## src/rtl/eject_pkg.sv

```systemverilog
// Shared types and constants for the MinBD ejector: flit layout, widths and default FIFO depth.
package eject_pkg;

  localparam int COORD_W      = 4;
  localparam int AGE_W        = 4;
  localparam int NUM_CH       = 4;
  localparam int EJ_DEPTH_DEF = 4;

  typedef struct packed {
    logic               vld;
    logic [COORD_W-1:0] dst_x;
    logic [COORD_W-1:0] dst_y;
    logic [AGE_W-1:0]   age;
  } flit_int_t;

  function automatic logic [2:0] popcount4(input logic [3:0] v);
    return 3'(v[0]) + 3'(v[1]) + 3'(v[2]) + 3'(v[3]);
  endfunction

endpackage

```

## src/rtl/eject_fifo.sv

```systemverilog
// Ejection FIFO: registered head, no fall-through, explicit pointer wrap so any depth >= 2 works.
module eject_fifo
  import eject_pkg::*;
#(
  parameter int EJ_DEPTH = EJ_DEPTH_DEF
) (
  input  logic                           clk,
  input  logic                           reset,
  input  logic                           push,
  input  logic                           pop,
  input  flit_int_t                      din,
  output flit_int_t                      dout,
  output logic                           vld,
  output logic [$clog2(EJ_DEPTH+1)-1:0]  count
);

  localparam int PTR_W = $clog2(EJ_DEPTH);
  localparam int CNT_W = $clog2(EJ_DEPTH+1);

  flit_int_t        mem_r [EJ_DEPTH];
  logic [PTR_W-1:0] wr_ptr_r;
  logic [PTR_W-1:0] rd_ptr_r;
  logic [CNT_W-1:0] count_r;

  // Storage array; contents survive reset, only the pointers are cleared.
  always_ff @(posedge clk) begin
    if (push) begin
      mem_r[wr_ptr_r] <= din;
    end
  end

  // Pointer and occupancy bookkeeping.
  always_ff @(posedge clk) begin
    if (reset) begin
      wr_ptr_r <= {PTR_W{1'b0}};
      rd_ptr_r <= {PTR_W{1'b0}};
      count_r  <= {CNT_W{1'b0}};
    end else begin
      if (push) begin
        wr_ptr_r <= (wr_ptr_r == PTR_W'(EJ_DEPTH-1)) ? {PTR_W{1'b0}} : wr_ptr_r + PTR_W'(1);
      end
      if (pop) begin
        rd_ptr_r <= (rd_ptr_r == PTR_W'(EJ_DEPTH-1)) ? {PTR_W{1'b0}} : rd_ptr_r + PTR_W'(1);
      end
      case ({push, pop})
        2'b10:   count_r <= count_r + CNT_W'(1);
        2'b01:   count_r <= count_r - CNT_W'(1);
        default: count_r <= count_r;
      endcase
    end
  end

  assign dout  = mem_r[rd_ptr_r];
  assign vld   = (count_r != {CNT_W{1'b0}});
  assign count = count_r;

endmodule

```

## src/rtl/eject.sv

```systemverilog
// MinBD ejector: removes the oldest local flit from the four channels into an ejection FIFO.
// Optional EJECT_STATS_EN adds ej_cnt / ej_defl_cnt statistics counters.
module eject
  import eject_pkg::*;
#(
  parameter int CUR_X    = 0,
  parameter int CUR_Y    = 0,
  parameter int EJ_DEPTH = EJ_DEPTH_DEF
) (
  input  logic        clk,
  input  logic        reset,
  input  flit_int_t   din_0,
  input  flit_int_t   din_1,
  input  flit_int_t   din_2,
  input  flit_int_t   din_3,
  output flit_int_t   dout_0,
  output flit_int_t   dout_1,
  output flit_int_t   dout_2,
  output flit_int_t   dout_3,
  output logic        eject_vld,
  output flit_int_t   eject_flit,
  input  logic        eject_rdy
`ifdef EJECT_STATS_EN
  ,output logic [31:0] ej_cnt
  ,output logic [31:0] ej_defl_cnt
`endif
);

  localparam int CNT_W = $clog2(EJ_DEPTH+1);

  flit_int_t        din_s  [NUM_CH];
  flit_int_t        dout_s [NUM_CH];
  logic [NUM_CH-1:0] cand_s;
  logic [NUM_CH-1:0] sel_oh_s;
  logic             b01_s, b23_s, v01_s, v23_s, hi_s, any_s;
  logic [AGE_W-1:0] a01_s, a23_s;
  logic [1:0]       sel_idx_s;
  logic             push_s, pop_s;
  logic [CNT_W-1:0] count_s;
  flit_int_t        sel_flit_s;

  assign din_s[0] = din_0;
  assign din_s[1] = din_1;
  assign din_s[2] = din_2;
  assign din_s[3] = din_3;

  // Candidate detection: valid flits addressed to this router.
  always_comb begin
    for (int i = 0; i < NUM_CH; i++) begin
      cand_s[i] = din_s[i].vld &&
                  (din_s[i].dst_x == COORD_W'(CUR_X)) &&
                  (din_s[i].dst_y == COORD_W'(CUR_Y));
    end
  end

  // Two-level age tree; strict '>' keeps the lower channel on equal ages.
  always_comb begin
    b01_s     = cand_s[1] && (!cand_s[0] || (din_s[1].age > din_s[0].age));
    b23_s     = cand_s[3] && (!cand_s[2] || (din_s[3].age > din_s[2].age));
    v01_s     = cand_s[0] || cand_s[1];
    v23_s     = cand_s[2] || cand_s[3];
    a01_s     = b01_s ? din_s[1].age : din_s[0].age;
    a23_s     = b23_s ? din_s[3].age : din_s[2].age;
    hi_s      = v23_s && (!v01_s || (a23_s > a01_s));
    sel_idx_s = hi_s ? {1'b1, b23_s} : {1'b0, b01_s};
    any_s     = v01_s || v23_s;
  end

  assign pop_s      = eject_vld && eject_rdy;
  assign push_s     = any_s && ((count_s < CNT_W'(EJ_DEPTH)) || pop_s) && !reset;
  assign sel_flit_s = din_s[sel_idx_s];

  // Clear vld only on the channel actually written into the FIFO.
  always_comb begin
    for (int i = 0; i < NUM_CH; i++) begin
      sel_oh_s[i]   = push_s && (sel_idx_s == 2'(i));
      dout_s[i]     = din_s[i];
      dout_s[i].vld = din_s[i].vld && !sel_oh_s[i];
    end
  end

  assign dout_0 = dout_s[0];
  assign dout_1 = dout_s[1];
  assign dout_2 = dout_s[2];
  assign dout_3 = dout_s[3];

  eject_fifo #(.EJ_DEPTH(EJ_DEPTH)) u_fifo (
    .clk   (clk),
    .reset (reset),
    .push  (push_s),
    .pop   (pop_s),
    .din   (sel_flit_s),
    .dout  (eject_flit),
    .vld   (eject_vld),
    .count (count_s)
  );

`ifdef EJECT_STATS_EN
  logic [31:0] ej_cnt_r;
  logic [31:0] ej_defl_cnt_r;

  // Ejection and deflection statistics; every candidate not pushed is a deflection.
  always_ff @(posedge clk) begin
    if (reset) begin
      ej_cnt_r      <= 32'd0;
      ej_defl_cnt_r <= 32'd0;
    end else begin
      ej_cnt_r      <= ej_cnt_r + 32'(push_s);
      ej_defl_cnt_r <= ej_defl_cnt_r + 32'(popcount4(cand_s)) - 32'(push_s);
    end
  end

  assign ej_cnt      = ej_cnt_r;
  assign ej_defl_cnt = ej_defl_cnt_r;
`endif

endmodule

```

## config.mk

```make
export PLATFORM = ihp-sg13g2
export DESIGN_NAME = eject
export DESIGN_NICKNAME = d
export VERILOG_FILES = /design/src/rtl/eject_pkg.sv /design/src/rtl/eject_fifo.sv /design/src/rtl/eject.sv
export SDC_FILE = /design/constraint.sdc
export NUM_CORES = 1
export LEC_CHECK = 0
export BUFFER_PORTS_ARGS = -buffer_cell sg13g2_buf_2
export CAP_MARGIN = 15
export CORE_MARGIN = 25
export CORE_UTILIZATION = 53
export DETAILED_ROUTE_END_ITERATION = 16
export HOLD_SLACK_MARGIN = 0.1
export PLACE_DENSITY = 0.82
export SLEW_MARGIN = 10
export SYNTH_ARGS = -nofsm -noshare
export SYNTH_HDL_FRONTEND = slang
export SYNTH_HIERARCHICAL = 1
export SYNTH_SLANG_ARGS = --single-unit
export TNS_END_PERCENT = 50
```

## constraint.sdc

```tcl
create_clock -name clk -period 2.75 [get_ports clk]
set_input_delay 0.55 -clock clk [delete_from_list [all_inputs] [get_ports clk]]
set_output_delay 0.55 -clock clk [all_outputs]
set_load 0.01 [all_outputs]
```

After elaboration in Yosys (flattened, before gate mapping)
Memories as Yosys holds them, arrays and structs flattened. A register that Yosys moved wholly into a read port is not among the register bits. Index checks and enable logic that the tools add are counted.

Register bits: 7. Latch bits: 0. Bits in writable memories: 52. ROM bits: 0. Input bits: 55. Logic and storage cells: 82. Memories: 1.

Memory list: u_fifo.mem_r (words 4, bits a word 13, rd ports 1, clocked after Yosys merged registers in 1, wr ports 1, line eject_fifo.sv:20) `flit_int_t mem_r [EJ_DEPTH];`.

Add/subtract/negate cells: 4. Multiply operators: 0. Div/mod/pow operators: 0. Magnitude comparators: 5. Eq/ne operators: 7. Shift-type cells: 0. Multiplexer cells: 13. Bitwise gates (word level): 1. Reductions and logical operators: 48.

Operators with widths (count): $logic_not A4 Y1 (8); $bmux W13 S2 (1); $mux W13 (2); $logic_and A1 B1 Y1 (22); $gt A4 B4 Y1 (3); $eq A2 B2 Y1 const B (5); $mux W2 (5); $logic_not A1 Y1 (8); $mux W4 (2); $logic_or A1 B1 Y1 (7); $pmux W3 S2 (1); $add A2 B1 Y2 const B (2); $eq A2 B1 Y1 const B (2); $add A3 B1 Y3 const B (1); $ge A3 B3 Y1 const B (1); $lt A3 B3 Y1 const B (1); $not A2 Y3 (1); $reduce_bool A3 Y1 (1); $sub A3 B1 Y3 const B (1); $logic_not A2 Y1 (1); $mux W1 (2); $reduce_bool A2 Y1 (1).

Logic depth before layout (Yosys ltp)
Gate-level depths: netlist of the first run.

Depth after elaboration: 15. Gate-level depth with buffers: 13. Depth with buffers taken out: 11.

By module
Netlist of the first run, hierarchy kept.

Modules (own cells, without submodules): eject_fifo (instances 1, cells an instance 171, area an instance 4984.1 um2, sequential area each 2988.3 um2); eject (instances 1, cells an instance 192, area an instance 1741.5 um2, sequential area each 0.0 um2).

Least setup slack after synthesis of the first run
OpenSTA, ideal clock, no wires.

Kind: input -> output. Start: input port din_0[3] (netlist bit). End: output port dout_0[12] (netlist bit). Arrival: 1896 ps. Slack: 304 ps. Stages: 11. Cells stage by stage: nor2b_1 -> a221oi_1 -> a221oi_1 -> a21o_1 -> mux2_1 -> a221oi_1 -> o21ai_1 -> nand2_1 -> buf_2 -> nor2b_1 -> a21oi_1.

RTL lines: start, declared (line eject.sv:12) `input flit_int_t din_0,`; end, declared (line eject.sv:16) `output flit_int_t dout_0,`.

==> impl_metrics.json, run 1 <==
{
  "status": "complete, but fails checks",
  "violations": "max-fanout violations",
  "powerDensity_mw_per_mm2": 289,
  "synth_commonest_cells": "dfrbpq_1, mux2_1, buf_1, a21oi_1, inv_1",
  "path_class": "in -> out",
  "syn_inst": 363,
  "synth.top_cell.area_share_pct": 44.4,
  "drive_gt1_share_pct": 30.6,
  "finalSetupTns_ns": 0,
  "cts_buffers": 17,
  "critPathRequiredTime_ns": 2.20,
  "die-width_um": 163,
  "hpwlAfterDp_um": 12100,
  "synth_comb_area_leader": "multiplexers",
  "grt_max_degree": 17,
  "synth-simple-area-share_pct": 11.4,
  "synth_xor_area_share_pct": 1.29,
  "routedWlPerCell_um": 27.9,
  "synth_area_mm2": 0.00673,
  "hold_viol_final": 0,
  "vdd_drop_max_mv": 3.11,
  "ys_types": 38,
  "slew_headroom_pct": 87.7,
  "cp_max_fo": 4,
  "rrSetupSlack_ns": 1.07,
  "multi_input_area_mm2": 0.00304,
  "grt_pass1_wl_um": 22300,
  "via_per_inst": 5.75,
  "drc_errors": 0,
  "drtIter0Drc": 267,
  "io_pins": 121,
  "crit_slowest_cell": "mux2_1",
  "synth_compound_gate_area_share_pct": 8.82,
  "root_buffer": "buf_4",
  "holdCritPathClass": "reg -> reg",
  "grt_remaining_overflow": 0,
  "dr_total_vias": 3058,
  "period_minus_slack_ns": 2.68,
  "crit_path_start": "din_0[0]",
  "tightest_slew_ns": 0.308,
  "fin_skew_ns": 0.00331,
  "fin_crit_sh_pct": 97.4,
  "drv_fanout": 1,
  "critPathCaptureType": "output port",
  "instances_no_fill": 532,
  "htree_levels": 4,
  "place.gp.congestion": 0.602,
  "p_leak_nw": 298,
  "die_y_um": 163,
  "synth_area_leader_cell": "dfrbpq_1",
  "synth_top_cells_by_area": "dfrbpq_1, mux2_1, mux4_1",
  "tritoncts": "built",
  "start_util_pct": 54.9,
  "slowest_delay_ns": 0.20,
  "nFillCells": 571,
  "r2r-start": "u_fifo/count[1]",
  "io_buffers": 120,
  "synth_seq_cells": 61,
  "clock_path_buffers": 2,
  "synth_mux_area_share_pct": 23.1,
  "fmaxAchievable_mhz": 373,
  "start_kind": "input pin",
  "cts_hold_buf": 0,
  "detail-route-antenna-nets": 0,
  "grt_pass1_vias": 3136,
  "min_from": "u_fifo/mem_r[1][11]",
  "clkSinkCount": 61,
  "maxCapViolCount": 0,
  "grt_usage_pct": 7.60,
  "drtPass1Iterations": 4,
  "ys_seq_area_share_pct": 44.4,
  "antenna_found_initial": 0,
  "worstPathCellList": "buf_2 -> nand2b_1 -> a221oi_1 -> a221oi_1 -> buf_2 -> buf_1 -> a21oi_2 -> mux2_1 -> a221oi_1 -> o21ai_1 -> nand2_2 -> nand3_1 -> and2_1 -> buf_2",
  "syn_to_final_growth_pct": 24.4,
  "num_antenna_cells": 0,
  "dieArea_mm2": 0.0265,
  "core_region_area_mm2": 0.0123,
  "cp.arrival_ns": 2.13,
  "p_total_mw": 2.42,
  "synth.avg_cell_area_um2": 18.5,
  "synth_most_common_cell": "dfrbpq_1",
  "path_clk_slew_ns": 0.03,
  "rows": 29,
  "yosys_warnings": 4,
  "setup_violations": 0,
  "nWellTaps": 0,
  "wl_um": 14800,
  "dpl.cell_count": 503,
  "finalNetCount": 586,
  "synth-main-ff-cell": "dfrbpq_1",
  "regArea_mm2": 0.00299,
  "finalMaxSlewViolations": 0,
  "insertion_delay_ns": 0.33
}
## power by group
part | switching (mW) | total, mW | internal (mW)
Combinational | 0.165 | 0.425 | 0.261
Clock | 0.243 | 0.683 | 0.440
Sequential | 0.0347 | 1.31 | 1.27
## path summary, 6_finish.rpt
path,to,cells past startpoint
worst max-delay path,dout_2[12],14
worst min-delay path,u_fifo/mem_r[1][11],1
worst min register to register,u_fifo/mem_r[1][11],1
worst max register to register,u_fifo/mem_r[1][9],9
## kinds of logic (layout without fill, tap and decap cells)
kind of cell | Yosys count | in the layout
xor gates and xnor gates | 6 | 6
and+or+nand+nor | 82 | 82
other | 1 | 61
muxes | 71 | 71
DFF | 61 | 61
AOI/OAI and AO/OA | 55 | 55
buffers and inverters | 87 | 196
## through the flow
stage	setup slack [ns]	hold slack [ns]	area, um2	utilization (%)
after floorplan	0.304	0.299	7160	-
after global placement	0.0378	0.308	7840	64.0
after detailed placement	-0.0503	0.310	7840	64.0
after CTS	0.0246	0.320	8260	67.4
after global routing	-0.0491	0.326	8360	68.2
final	0.0707	0.317	8360	68.2
## area by class of cell
cell class | count | area share, %
Multi-Input combinational cell | 214 | 36.4
Inverter | 23 | 1.74
Sequential cell | 61 | 35.7
Clock buffer | 17 | 4.69
Tie cell | 61 | 5.29
Timing Repair Buffer | 153 | 16.0
Clock inverter | 3 | 0.195
## critical path: cells and delay by family
family	cells	cell delay, ns
simple gates	4	0.42
compound gates	5	0.62
mux	1	0.20
buf+inv	4	0.34
## cell usage in the layout (no fill, tap or decap), types with 8 or more instances in the layout
master	Yosys	routed
buf_2	4	126
a21oi_1	21	20
buf_8	3	16
mux2_1	55	55
a221oi_1	13	13
mux4_1	13	13
inv_1	21	23
buf_1	52	27
nor2_1	16	16
tiehi	1	61
a22oi_1	9	9
and2_1	8	8
dfrbpq_1	61	61
nand2_1	13	11
o21ai_1	10	10
## flip-flops by register name, indices dropped and copies added (netlist names), named ones only
name	flops
u_fifo/wr_ptr_r	2
u_fifo/count	3
u_fifo/mem_r	52
u_fifo/rd_ptr_r	2
## metal layers
metal | global-route usage [%] | routed length (um)
Metal5 | 0 | 0
Metal4 | 0.103 | 484
Metal3 | 10.9 | 5870
Metal2 | 20.5 | 8470
## repair_timing
| action | in CTS | in global routing |
|---|---|---|
| resized for setup | 1 | 9 |
| setup buffers | 0 | 9 |
| endpoints found under the setup margin | 3 | 4 |
| pin swaps | 0 | 12 |
Note: power is estimated with default switching activity, not from simulation.
==> inputs of run 2 (changes only) <==
- ABC_AREA: default -> 1
- CORE_UTILIZATION: 53 -> 54
==> run 2 against run 1 <==
  * The flow still finishes with violations (max-fanout violations)
  * Register-to-register slack improved by 0.03 ns
  * Via count rose by 28%
  * Area after synthesis rose by 5.9%
==> impl_metrics.json, run 2 <==
{
  "status": "complete, but fails checks",
  "violations": "max-fanout violations",
  "ys_seq_area_share_pct": 41.9,
  "routedWlPerCell_um": 22.4,
  "synth_seq_cells": 61,
  "r2r-start": "u_fifo/count[0]",
  "layout_commonest_cell": "nand2_1",
  "vdd_drop_max_mv": 3.12,
  "setup_violations": 0,
  "largest_register_ffs": 52,
  "tightest_slew_ns": 0.343,
  "die-width_um": 165,
  "grt_usage_pct": 8.41,
  "antenna_found_initial": 0,
  "io_buffers": 120,
  "syn_to_final_growth_pct": 22.7,
  "die_y_um": 165,
  "whs_ns": 0.289,
  "path_class": "in -> out",
  "num_antenna_cells": 0,
  "nFillCells": 696,
  "postCtsSetupBuffers": 0,
  "fmaxAchievable_mhz": 388,
  "use_metal3_pct": 13.9,
  "grt_pass1_vias": 3961,
  "dieArea_mm2": 0.0272,
  "cp.arrival_ns": 2.03,
  "rsz0062_at_grt": "false",
  "syn_inst": 566,
  "drive_gt1_share_pct": 23.4,
  "clkSinkCount": 61,
  "grt.metal4_usage_pct": 0.0846,
  "ys_types": 30,
  "final_cell_mix": "nand2_1, buf_2, nor2_1",
  "top_usage_layer": "Metal2",
  "finalMaxSlewViolations": 0,
  "grt_pass1_wl_um": 25400,
  "holdPathEnd": "u_fifo/mem_r[2][1]",
  "yosys_warnings": 4,
  "synth_most_common_cell": "nand2_1",
  "finalSetupTns_ns": 0,
  "maxCapViolCount": 0,
  "rows": 30,
  "drv_fanout": 1,
  "slew_headroom_pct": 86.3,
  "p_leak_nw": 306,
  "drc_errors": 0,
  "synth-main-ff-cell": "dfrbpq_1",
  "critPathRequiredTime_ns": 2.20,
  "rrSetupSlack_ns": 1.10,
  "fin_crit_sh_pct": 93.8,
  "regArea_mm2": 0.00299,
  "clock_path_buffers": 2,
  "critPathCaptureType": "output port",
  "root_buffer": "buf_4",
  "period_minus_slack_ns": 2.58,
  "synth_top_cells_by_area": "dfrbpq_1, nand2_1, nor2_1",
  "synth_area_leader_cell": "dfrbpq_1",
  "powerDensity_mw_per_mm2": 272,
  "regToRegEndpoint": "u_fifo/mem_r[0][2]",
  "dr_total_vias": 3923,
  "path_clk_slew_ns": 0.03,
  "multi_input_area_mm2": 0.00325,
  "start_kind": "input pin",
  "via_per_inst": 5.36,
  "dpl-instance-area_mm2": 0.00833,
  "regMostFlops": "u_fifo/mem_r",
  "crit_path_start": "din_1[10]",
  "synth_area_mm2": 0.00713,
  "hold_depth": 2,
  "grt_max_degree": 17,
  "min_from": "u_fifo/mem_r[2][1]",
  "tritoncts": "built",
  "fin_area_mm2": 0.00874,
  "grt_remaining_overflow": 0,
  "synth_commonest_cells": "nand2_1, nor2_1, dfrbpq_1, buf_1, a21oi_1",
  "synth.top_cell.area_share_pct": 41.9,
  "cts_resized": 0,
  "finalNetCount": 786,
  "insertion_delay_ns": 0.33,
  "holdCritPathClass": "reg -> reg",
  "cts_buffers": 17,
  "detail-route-antenna-nets": 0,
  "wl_um": 16400,
  "hpwlAfterDp_um": 13700,
  "drtPass1Iterations": 5,
  "fin_skew_ns": 0.00514,
  "cts_hold_buf": 0,
  "drtIter0Drc": 214,
  "place.gp.congestion": 0.609,
  "synth.avg_cell_area_um2": 12.6,
  "grt_use_metal2_pct": 20.4,
  "htree_levels": 4,
  "io_pins": 121,
  "nWellTaps": 0,
  "start_util_pct": 55.0,
  "core_region_area_mm2": 0.0130,
  "reg2reg_depth": 11,
  "cp_max_fo": 8,
  "hold_viol_final": 0
}
## run 2: power by group
group	switching, mW	internal (mW)	total (mW)
Combinational	0.237	0.148	0.385
Sequential	0.0324	1.27	1.31
Clock	0.243	0.441	0.684
Total	0.513	1.86	2.38
## run 2: through the flow
stage | setup slack, ns | power [mW] | utilization (%) | instances
5_1_grt | 0.00237 | 2.48 | 67.5 | 732
4_1_cts | 0.199 | 2.39 | 67.5 | 732
3_5_place_dp | 0.200 | 1.70 | 64.3 | 712
6_report | 0.170 | 2.38 | 67.5 | 732
2_1_floorplan | 0.472 | 1.54 | - | 626
3_3_place_gp | 0.295 | 1.69 | 64.3 | 712
## run 2: worst max path at each step
stage | cells past startpoint | end | slack [ns]
after detailed placement | 15 | dout_1[12] | 0.20
after floorplan | 14 | dout_3[12] | 0.47
after global routing | 15 | dout_1[12] | 0.002
final | 15 | dout_1[12] | 0.17
after global placement | 19 | u_fifo/mem_r[0][3] | 0.29
after CTS | 15 | dout_1[12] | 0.20
## run 2: critical path, cell delays in order
cell and delay, ns:
buf_2 0.07, nor2_1 0.12, nand4_1 0.23, nor2_2 0.18
nor2_1 0.08, nor2_1 0.11, nand2_1 0.10, nor2_1 0.07
nor2_1 0.04, nand2_1 0.06, nand2_2 0.13, nand2_2 0.07
inv_1 0.04, a21oi_1 0.07, buf_2 0.10
## run 2: logic make-up after synthesis
logic type                share of synthesized area [%]
DFF                                                41.9
and+or+nand+nor                                    29.9
AOI/OAI and AO/OA                                  15.3
xor gates and xnor gates                          0.407
buffers and inverters                              12.4
other                                             0.102
## run 2: final cells by class
type                            count  share of cell area [%]
Clock inverter                      3                   0.187
Tie cell                           61                    5.07
Clock buffer                       17                    4.48
Multi-Input combinational cell    382                    37.2
Inverter                           55                    3.55
Timing Repair Buffer              153                    15.4
Sequential cell                    61                    34.2
## run 2: metal layers
layer / wire length [um] / vias to the layer above
Metal5: 0 / -
Metal4: 549 / 0
Metal3: 7520 / 105
Metal2: 8350 / 1735
Metal1: - / 2083
==> inputs of run 3 (changes only) <==
- BUFFER_PORTS_ARGS: -buffer_cell sg13g2_buf_2 -> -buffer_cell sg13g2_buf_4
- CAP_MARGIN: 15 -> 10
==> run 3 against run 2 <==
  * The flow still finishes with violations (max-fanout violations)
  * Combinational power up 17%
  * Sequential power about the same
  * Via count is 0.82% higher
  * Sequential share of layout area decreased by 2.3 points
  * Maximum frequency grew 0.29%
  * Register-to-register slack gained 0.03 ns
  * Utilization rose by 4.8 points
  * Critical path type unchanged
==> impl_metrics.json, run 3 (synthesis gave the netlist of run 2 again) <==
{
  "grt_max_degree": 17,
  "holdCritPathClass": "reg -> reg",
  "io_pins": 121,
  "start_kind": "input pin",
  "finalMaxSlewViolations": 0,
  "largest_register_ffs": 52,
  "cts_hold_buf": 0,
  "violations": "max-fanout violations",
  "antenna_found_initial": 0,
  "rsz0062_at_grt": "false",
  "die-width_um": 165,
  "drive_gt1_share_pct": 23.3,
  "root_buffer": "buf_4",
  "dieArea_mm2": 0.0272,
  "layout_commonest_cell": "nand2_1",
  "clkSinkCount": 61,
  "drtPass1Iterations": 4,
  "p_leak_nw": 283,
  "cp.arrival_ns": 2.02,
  "period_minus_slack_ns": 2.57,
  "cts_buffers": 17,
  "slew_headroom_pct": 87.6,
  "powerDensity_mw_per_mm2": 261,
  "rows": 30,
  "worst_slack_ns": 0.178,
  "critPathRequiredTime_ns": 2.20,
  "critPathCaptureType": "output port",
  "grt_usage_pct": 8.39,
  "hold_viol_final": 0,
  "drc_errors": 0,
  "path_clk_slew_ns": 0.03,
  "hpwlAfterDp_um": 14000,
  "clock_path_buffers": 2,
  "grt_remaining_overflow": 0,
  "insertion_delay_ns": 0.33,
  "final_cell_mix": "nand2_1, buf_4, nor2_1",
  "place.gp.congestion": 0.603,
  "grt_pass1_wl_um": 25300,
  "cts_resized": 0,
  "syn_to_final_growth_pct": 31.3,
  "wl_um": 16500,
  "pre_cts_ws_ns": 0.232,
  "fmaxAchievable_mhz": 389,
  "grt_pass1_vias": 3954,
  "cp_max_fo": 8,
  "htree_levels": 4,
  "finalSetupTns_ns": 0,
  "path_class": "in -> out",
  "dr_total_vias": 3955,
  "maxCapViolCount": 0,
  "io_buffers": 120,
  "core_region_area_mm2": 0.0130,
  "num_antenna_cells": 0,
  "nWellTaps": 0,
  "detail-route-antenna-nets": 0,
  "setup_violations": 0,
  "finalNetCount": 783,
  "fin_crit_sh_pct": 93.5,
  "via_per_inst": 5.43,
  "tritoncts": "built",
  "start_util_pct": 55.0,
  "drtIter0Drc": 192,
  "regMostFlops": "u_fifo/mem_r",
  "vdd_drop_max_mv": 2.98,
  "postCtsSetupBuffers": 0,
  "tightest_slew_ns": 0.311,
  "die_y_um": 165,
  "status": "complete, but fails checks",
  "routedWlPerCell_um": 22.6,
  "drv_fanout": 1,
  "utilization_pct": 72.2,
  "fin_skew_ns": 0.00424
}
## run 3: changes by cell type in the layout (fill, tap and decap cells not counted), sizes merged
cell,previous run,this run
buf,170,167
## run 3: area by class of cell
| class | instances | area, um2 |
|---|---|---|
| multi-input combinational | 382 | 3250 |
| sequential | 61 | 2990 |
| inverter | 55 | 310 |
| tie | 61 | 443 |
| clock inverter | 3 | 16.3 |
| timing repair buffer | 150 | 1960 |
| clock buffer | 17 | 392 |
| fill | 651 | 3600 |
## run 3: worst max-delay path, stage by stage
cell and delay [ns]:
buf_4 0.06, inv_1 0.07, nor2_2 0.07, nand4_1 0.21, nor2_2 0.18, nor2_1 0.07
nor2_1 0.10, nand2_1 0.09, nor2_1 0.08, nor2_1 0.05, nand2_1 0.06, nand2_2 0.12
nor3_1 0.16, nor2b_1 0.06, buf_4 0.08
## run 3: metal layers
metal   GRT usage (%)  wire (um)
Metal2           20.5       8380
Metal3           13.8       7500
Metal4              0        585
Metal5              0          0
## run 3: through the flow
stage | hold WS [ns] | total power [mW] | std cells | area [um2]
after floorplan | 0.268 | 1.54 | 626 | 7560
final | 0.289 | 2.44 | 729 | 9360
after detailed placement | 0.281 | 1.77 | 709 | 8950
after global placement | 0.278 | 1.75 | 709 | 8950
after CTS | 0.291 | 2.45 | 729 | 9360
after global routing | 0.299 | 2.55 | 729 | 9360
## run 3: report_power, final
group	switching [mW]	internal, mW	total, mW
clock	0.246	0.440	0.686
sequential	0.0306	1.27	1.30
combinational	0.245	0.205	0.450
## run 3: final timing paths
path | slack (ns) | endpoint | from | cells after the start
setup reg to reg | 1.13 | u_fifo/mem_r[3][11] | u_fifo/count[0] | 12
hold / removal | 0.29 | u_fifo/mem_r[2][3] | u_fifo/mem_r[2][3] | 2
hold reg to reg | 0.29 | u_fifo/mem_r[2][3] | u_fifo/mem_r[2][3] | 2
setup / recovery | 0.18 | dout_2[12] | din_1[12] | 15
